--- src/rtl/ex_mem_stage.sv ---
// rtl/ex_mem_stage.sv - EX/MEM pipeline register with two-entry skid buffer (optional perf counters: EX_MEM_STAGE_PERF_EN)
module ex_mem_stage #(
    parameter int DATA_WIDTH             = 32,
    parameter int REG_FILE_ADDRESS_WIDTH = 5,
    parameter int ADDR_CTRL_WIDTH        = 3
) (
    input  logic                              clk,
    input  logic                              rst,
    input  logic                              flush,
    input  logic                              ValidE,
    output logic                              ReadyE,
    input  logic                              RegWriteE,
    input  logic [1:0]                        ResultSrcE,
    input  logic                              MemWriteE,
    input  logic [DATA_WIDTH-1:0]             ALUResultE,
    input  logic [DATA_WIDTH-1:0]             WriteDataE,
    input  logic [REG_FILE_ADDRESS_WIDTH-1:0] RdE,
    input  logic [DATA_WIDTH-1:0]             PCPlus4E,
    input  logic [ADDR_CTRL_WIDTH-1:0]        AddressingControlE,
`ifdef EX_MEM_STAGE_PERF_EN
    output logic [31:0]                       StallCount,
    output logic [15:0]                       FlushCount,
`endif
    output logic                              ValidM,
    input  logic                              ReadyM,
    output logic                              RegWriteM,
    output logic [1:0]                        ResultSrcM,
    output logic                              MemWriteM,
    output logic [DATA_WIDTH-1:0]             ALUResultM,
    output logic [DATA_WIDTH-1:0]             WriteDataM,
    output logic [REG_FILE_ADDRESS_WIDTH-1:0] RdM,
    output logic [DATA_WIDTH-1:0]             PCPlus4M,
    output logic [ADDR_CTRL_WIDTH-1:0]        AddressingControlM
);

    localparam int PW = 4 + 3 * DATA_WIDTH + REG_FILE_ADDRESS_WIDTH + ADDR_CTRL_WIDTH;

    logic [PW-1:0] in_w;
    logic [PW-1:0] main_q, main_d;
    logic [PW-1:0] skid_q, skid_d;
    logic          main_valid_q, main_valid_d;
    logic          skid_valid_q, skid_valid_d;
    logic          accept_w;
    logic          xfer_w;
    logic          reg_write_raw;
    logic          mem_write_raw;

    assign in_w = {RegWriteE, ResultSrcE, MemWriteE, ALUResultE, WriteDataE,
                   RdE, PCPlus4E, AddressingControlE};

    // ReadyE comes straight from the skid valid flop, so ReadyM never reaches it
    assign ReadyE   = ~skid_valid_q;
    assign accept_w = ValidE & ReadyE;
    assign xfer_w   = main_valid_q & ReadyM;

    // Next-state: refill main from skid first, otherwise from the input; overflow goes to skid
    always_comb begin
        main_d       = main_q;
        skid_d       = skid_q;
        main_valid_d = main_valid_q;
        skid_valid_d = skid_valid_q;
        if (flush) begin
            main_valid_d = 1'b0;
            skid_valid_d = 1'b0;
        end else if (xfer_w) begin
            if (skid_valid_q) begin
                main_d       = skid_q;
                main_valid_d = 1'b1;
                skid_valid_d = 1'b0;
            end else if (accept_w) begin
                main_d       = in_w;
                main_valid_d = 1'b1;
            end else begin
                main_valid_d = 1'b0;
            end
        end else if (accept_w) begin
            if (!main_valid_q) begin
                main_d       = in_w;
                main_valid_d = 1'b1;
            end else begin
                skid_d       = in_w;
                skid_valid_d = 1'b1;
            end
        end
    end

    // Entry registers; reset clears valids and zeroes payload
    always_ff @(posedge clk) begin
        if (rst) begin
            main_q       <= '0;
            skid_q       <= '0;
            main_valid_q <= 1'b0;
            skid_valid_q <= 1'b0;
        end else begin
            main_q       <= main_d;
            skid_q       <= skid_d;
            main_valid_q <= main_valid_d;
            skid_valid_q <= skid_valid_d;
        end
    end

    assign {reg_write_raw, ResultSrcM, mem_write_raw, ALUResultM, WriteDataM,
            RdM, PCPlus4M, AddressingControlM} = main_q;

    // Side-effecting controls are masked so a bubble can never write
    assign ValidM    = main_valid_q;
    assign RegWriteM = reg_write_raw & main_valid_q;
    assign MemWriteM = mem_write_raw & main_valid_q;

`ifdef EX_MEM_STAGE_PERF_EN
    logic [31:0] stall_count_q;
    logic [15:0] flush_count_q;

    // Saturating count of cycles the memory stage refuses a valid entry
    always_ff @(posedge clk) begin
        if (rst) begin
            stall_count_q <= '0;
        end else if (main_valid_q && !ReadyM && (stall_count_q != 32'hFFFF_FFFF)) begin
            stall_count_q <= stall_count_q + 32'd1;
        end
    end

    // Saturating count of flushes that actually discarded something
    always_ff @(posedge clk) begin
        if (rst) begin
            flush_count_q <= '0;
        end else if (flush && (main_valid_q || skid_valid_q) && (flush_count_q != 16'hFFFF)) begin
            flush_count_q <= flush_count_q + 16'd1;
        end
    end

    assign StallCount = stall_count_q;
    assign FlushCount = flush_count_q;
`endif

endmodule

--- config.mk ---
export PLATFORM = ihp-sg13g2
export DESIGN_NAME = ex_mem_stage
export DESIGN_NICKNAME = d
export VERILOG_FILES = /design/src/rtl/ex_mem_stage.sv
export SDC_FILE = /design/constraint.sdc
export NUM_CORES = 1
export LEC_CHECK = 0
export BUFFER_PORTS_ARGS = -buffer_cell sg13g2_buf_2
export CORE_MARGIN = 22
export CORE_UTILIZATION = 50
export DETAILED_ROUTE_END_ITERATION = 8
export PLACE_DENSITY = 0.79
export SYNTH_ARGS = -nofsm -noshare
export SYNTH_HDL_FRONTEND = slang
export SYNTH_SLANG_ARGS = --single-unit
--- constraint.sdc ---
create_clock -name clk -period 1.1 [get_ports clk]
set_input_delay 0.33 -clock clk [delete_from_list [all_inputs] [get_ports clk]]
set_output_delay 0.33 -clock clk [all_outputs]
set_load 0.02 [all_outputs]
==> metrics.txt, run 1 <==
fin crit share=111%; CTS buffer count=33; Metal3 usage=14.7%; Seq cells post-synth=218; vias in the first global route=9694; area share of the largest cell type after synthesis=55.1%; GRT Metal4 Usage=0.204%; Max-cap violations=0; # hold bufs at CTS=0; CTS clk-pin slew, worst paths=0.03 ns; clock tree root buffer cell=buf_8; Setup crit start kind=register; arrival time worst endpoint=1.36 ns; Comb power frac=9.1%; first drt pass iteration count=8; violated checks=negative setup slack; final worst slack=-0.124 ns; CTS tree=built; final clock skew=0.00904 ns; well-tap cell count=0; crit path max fanout=7; diode count=0; syn avg cell area=16.2 um2; dpl ws=-0.253 ns; Die ar.=0.0580 mm2; sequential fraction of design power=57.7%; hold slack=0.211 ns; min Tclk post-route=1.22 ns; Slew headroom=89.8%; Clock Latency Late Sink=0.30 ns; Placeable Area=0.0378 mm2; Post-DP HPWL=33700 um; RSZ-0062 raised after global routing=yes; pin count of the biggest net entering global routing=9; via count=9799; Clock Tree Buf Depth=3; Syn Std Cell Area=0.0194 mm2; Tightest Hold Check Type=in2reg; Synth Instances=1196; Max Slew Vio Count=0; sequential fraction of the synthesis area=55.1%; dpl cells=1629; clock power share=33.2%; total clock sinks=218; vias per std cell=5.81; port buffer count=222; routed length per instance=29.0 um; Worst setup EP type=register; DIE HEIGHT=241 um; CP required=1.24 ns; Post-synth top flop=dfrbpq_1; GR Layer Usage Metal2=25.4%; H-tree depth=2; fmax=0.817 GHz; crit path kind=reg2reg; layout cell share with drive strength beyond 1=43.2%; Initial Utilization=51.2%; count of cell types in the netlist=25; GRT busiest layer=Metal2; GP Congestion=0.574; P_int=16100 uW; fin nets=1801; worst slew pin tran=0.256 ns; initial antenna violation count=0; Finished Layout Cells=1687; ANT nets after route=0; Residual DRC=0; count leader, synth=nand2_1; leak pwr=0.857 uW; Final Hold Violating Endpoints=0; Iter 0 DRT Violations=652; post-synth top area cell=dfrbpq_1; Chip Width=241 um; Switch Pwr=3340 uW; top cells by area, synth=dfrbpq_1 (55%), nand2_1 (12%), a21oi_1 (10%), a221oi_1 (8.1%), buf_1 (5.4%); gr ovfl total=0; pins over their fanout limit=0; first-pass GRT wire length=66900 um; Tot GR Track Use=9.77%; power per cell area=670 mW/mm2; warnings from Yosys=1; switch share=17.2%; io pins=223; peak supply drop=21.0 mV; final wirelength=48900 um; setup TNS=-12.51 ns; status=complete, but fails checks; overall power=19400 uW; Post-synth top cells=nand2_1 (324), dfrbpq_1 (218), a21oi_1 (215), buf_1 (143); Setup Viol. Count Final=217; Site Rows=51; Area Growth Syn to Fin=49.7%
==> state kept, by name, indices dropped and copies added (netlist names) <==
register / count
skid_valid_q: 1
ValidM: 1
skid_q: 108
main_q: 108
==> metal layers <==
| metal | up-vias | wire length [um] |
|---|---|---|
| Metal4 | 0 | 2020 |
| Metal2 | 4596 | 27600 |
| Metal1 | 4864 | - |
| Metal5 | - | 0 |
| Metal3 | 339 | 19200 |
==> final timing paths <==
kind	startpoint	depth (start not counted)	slack (ns)	end
worst max-delay path	skid_valid_q$_SDFFE_PP0P_	6	-0.12	main_q[68]$_SDFFE_PP0P_
worst min-delay path	WriteDataE[26]	3	0.21	skid_q[66]$_SDFFE_PP0P_
worst max register to register	skid_valid_q$_SDFFE_PP0P_	6	-0.12	main_q[68]$_SDFFE_PP0P_
worst min register to register	skid_q[59]$_SDFFE_PP0P_	2	0.29	skid_q[59]$_SDFFE_PP0P_
==> cell type report <==
class                           instances  area (um2)
Sequential cell                       218       10700
Tie cell                              218        1580
Inverter                              108         590
Timing Repair Buffer                  445        7290
Fill cell                            1419        8850
Multi-Input combinational cell        664        7410
Clock buffer                           34        1430
==> worst max-delay path, stage by stage, from the launching register on <==
cell and delay [ns]:
dfrbpq_1 0.23, buf_8 0.11, and3_2 0.20, buf_16 0.11, buf_4 0.11, a21oi_1 0.10
a221oi_1 0.20
==> what timing repair did <==
item / in CTS / in global routing
gates resized for setup: 148 / 360
setup buffers: 14 / 10
pin swaps: 83 / 191
setup endpoints to repair: 187 / 220
==> placed cells by master, fill, tap and decap left out, types with 2 or more instances in the layout <==
master and instances:
buf_2 249, tiehi 218, dfrbpq_1 217, nand2_1 170
nand2_2 155, a21oi_2 142, a221oi_1 108, inv_1 107
buf_16 95, a21oi_1 73, buf_8 66, buf_1 55
buf_4 14, mux2_1 2, nor2_1 2
==> through the flow <==
step | utilization, % | area, um2
finish | 76.6 | 29000
global route | 76.6 | 29000
CTS | 68.9 | 26100
detailed placement | 62.0 | 23500
global placement | 62.0 | 23500
floorplan | - | 20900
==> power groups by stage <==
stage / clock network [uW] / registers, uW / logic [uW]
after CTS: 6470 / 11200 / 1400
after floorplan: 0 / 11200 / 819
after global placement: 0 / 11300 / 1260
final: 6450 / 11200 / 1760
after detailed placement: 0 / 11300 / 1290
after global routing: 6750 / 11200 / 1890
==> cells by family (layout without fill, tap and decap cells) <==
family,after synthesis,after routing,synth area share [%]
flip-flops,218,218,55.1
AO/OA/AOI/OAI,324,324,18.2
AND/OR/NAND/NOR,338,338,12.9
other,1,218,0.0375
buffers and inverters,313,587,13.5
multiplexers,2,2,0.187
No activity file was read; power rests on OpenSTA's default activity.
==> run 2: changes to the inputs <==
- BUFFER_PORTS_ARGS: -buffer_cell sg13g2_buf_2 -> -buffer_cell sg13g2_buf_1
- CELL_PAD_IN_SITES_DETAIL_PLACEMENT: unset -> 1
- CELL_PAD_IN_SITES_GLOBAL_PLACEMENT: unset -> 2
- CORE_UTILIZATION: 50 -> 33
- PLACE_DENSITY: 0.79 -> unset
- PLACE_DENSITY_LB_ADDON: unset -> 0.2
==> metrics.txt, run 2 (same netlist as run 1, synthesis figures left out) <==
violated checks=negative setup slack; CP required=0.77 ns (-0.47 ns); crit path launch=ValidM$_SDFFE_PP0P_; crit path max fanout=5 (-2); Worst setup EP type=output port; status=complete, but fails checks; crit-path max cell delay=0.20 ns (-0.03 ns); Slew headroom=90.2% (+0.43 points); # hold bufs at CTS=0 (unchanged); layout cell share with drive strength beyond 1=31.9% (-11 points); final wirelength=47600 um (-2.6%); Metal3 WL=21300 um (+11%); Post-DP HPWL=36700 um (+8.8%); Cell Chain, Critical Path=buf_2 -> and2_1 -> buf_8; fillers=3751 (+160%); Iter 0 DRT Violations=287 (-56%); peak supply drop=16.6 mV (-21%); worst flop-to-flop path startpoint=ValidM$_SDFFE_PP0P_; port buffer count=222 (unchanged); Site Rows=63 (+24%); first-pass GRT wire length=71300 um (+6.5%); Finished Layout Cells=1685 (-0.12%); Placeable Area=0.0576 mm2 (+52%); CTS clk-pin slew, worst paths=0.03 ns (about the same); vias per std cell=5.31 (-8.6%); final clock skew=0.00917 ns (+0.000128 ns); H-tree depth=2 (unchanged); well-tap cell count=0 (unchanged); fin crit share=104% (-7.4 points); Max Slew Vio Count=0 (unchanged); leak pwr=1.90 uW (+120%); RSZ-0062 raised after global routing=yes; gr ovfl total=0 (unchanged); buffer and inverter count on the worst path=2 (-1); DRT Metal2 WL=26000 um (-5.7%); routed length per instance=28.2 um (-2.4%); setup TNS=-2.92 ns (+9.59 ns); pin count of the biggest net entering global routing=9 (unchanged); total clock sinks=218 (unchanged); Clock Latency Late Sink=0.30 ns (about the same); Area Growth Syn to Fin=47.9%; vias in the first global route=10.1k (+3.8%); Setup crit start kind=register; GP Congestion=0.533 (-7.1%); Initial Utilization=33.6% (-18 points); Tot GR Track Use=7.43% (-2.3 points); hold path start=ALUResultE[3]; clock tree root buffer cell=buf_8; Tightest Hold Check Type=in2reg; final worst slack=-0.0425 ns (+0.0818 ns); Die ar.=0.0819 mm2 (+41%); first drt pass iteration count=6 (-2); dpl ws=-0.348 ns (-0.0951 ns); hold slack=0.205 ns (-0.00550 ns); crit path kind=reg2out; most frequent cells in the layout=buf_1 (264), tiehi (218), dfrbpq_1 (216); delay-heaviest family, CP=flip-flops; most common cell after layout, fill and taps aside=buf_1; power per cell area=673 mW/mm2 (+0.47%); arrival time worst endpoint=0.81 ns (-0.55 ns); DIE HEIGHT=286 um (+19%); dpl cells=1621 (-0.49%); Top Registers=main_q (108), skid_q (108); min Tclk post-route=1.14 ns (-0.0818 ns); fin nets=1799 (-0.11%); Clock Tree Buf Depth=3 (unchanged); Max-cap violations=0 (unchanged); initial antenna violation count=0 (unchanged); fmax=0.875 GHz (+7.2%); Setup Viol. Count Final=170 (-22%); ANT nets after route=0 (unchanged); diode count=0 (unchanged); Final Hold Violating Endpoints=0 (unchanged); CTS tree=built; Residual DRC=0 (unchanged); io pins=223 (unchanged); worst slew pin tran=0.245 ns (-0.0108 ns); WL Metal4=266 um (-87%); pins over their fanout limit=0 (unchanged); via count=8941 (-8.8%); Chip Width=286 um (+19%); CP max-delay cell=dfrbpq_2; CTS buffer count=33 (unchanged)
==> run 2: metrics by stage <==
step / util [%] / power [uW] / cell area [um2]
floorplan: - / 12100 / 20900
finish: 49.7 / 19300 / 28600
global route: 49.7 / 19800 / 28600
global placement: 40.5 / 12500 / 23300
detailed placement: 40.5 / 12600 / 23300
CTS: 46.3 / 19200 / 26700
==> run 2: final cells by class <==
| type | instances | area [um2] | area share (%) |
|---|---|---|---|
| Clock buffer | 34 | 1430 | 5.00 |
| Inverter | 108 | 590 | 2.06 |
| Multi-Input combinational cell | 664 | 7500 | 26.2 |
| Sequential cell | 218 | 10700 | 37.3 |
| Tie cell | 218 | 1580 | 5.52 |
| Timing Repair Buffer | 443 | 6860 | 23.9 |
==> run 2: layer usage <==
layer,vias to the layer above,part of all wire [%],global-route usage [%]
Metal3,43,45,12.2
Metal1,4868,-,-
Metal5,-,0,0
Metal2,4030,55,18.2
Metal4,0,0.56,0
==> run 2: where the power goes <==
| group | internal (uW) | switching (uW) |
|---|---|---|
| clock | 4140 | 2360 |
| sequential | 11100 | 106 |
| combinational | 691 | 877 |
| total | 15900 | 3340 |
==> run 2: worst min-delay path: stages <==
cell     delay [ns]
buf_1          0.07
nand2_2        0.03
a21oi_2        0.04
==> run 2: timing repair <==
item	CTS	global route
setup buffers	17	18
gates resized for setup	226	296
pin swaps	78	144
endpoints found under the setup margin	194	220
gates cloned	0	0
==> run 2: worst paths after layout <==
check,slack [ns],to,cells past startpoint
worst max register to register,-0.04,skid_q[42]$_SDFFE_PP0P_,9
worst min-delay path,0.21,skid_q[75]$_SDFFE_PP0P_,3
worst min register to register,0.29,skid_q[79]$_SDFFE_PP0P_,2
worst max-delay path,-0.04,RegWriteM,3
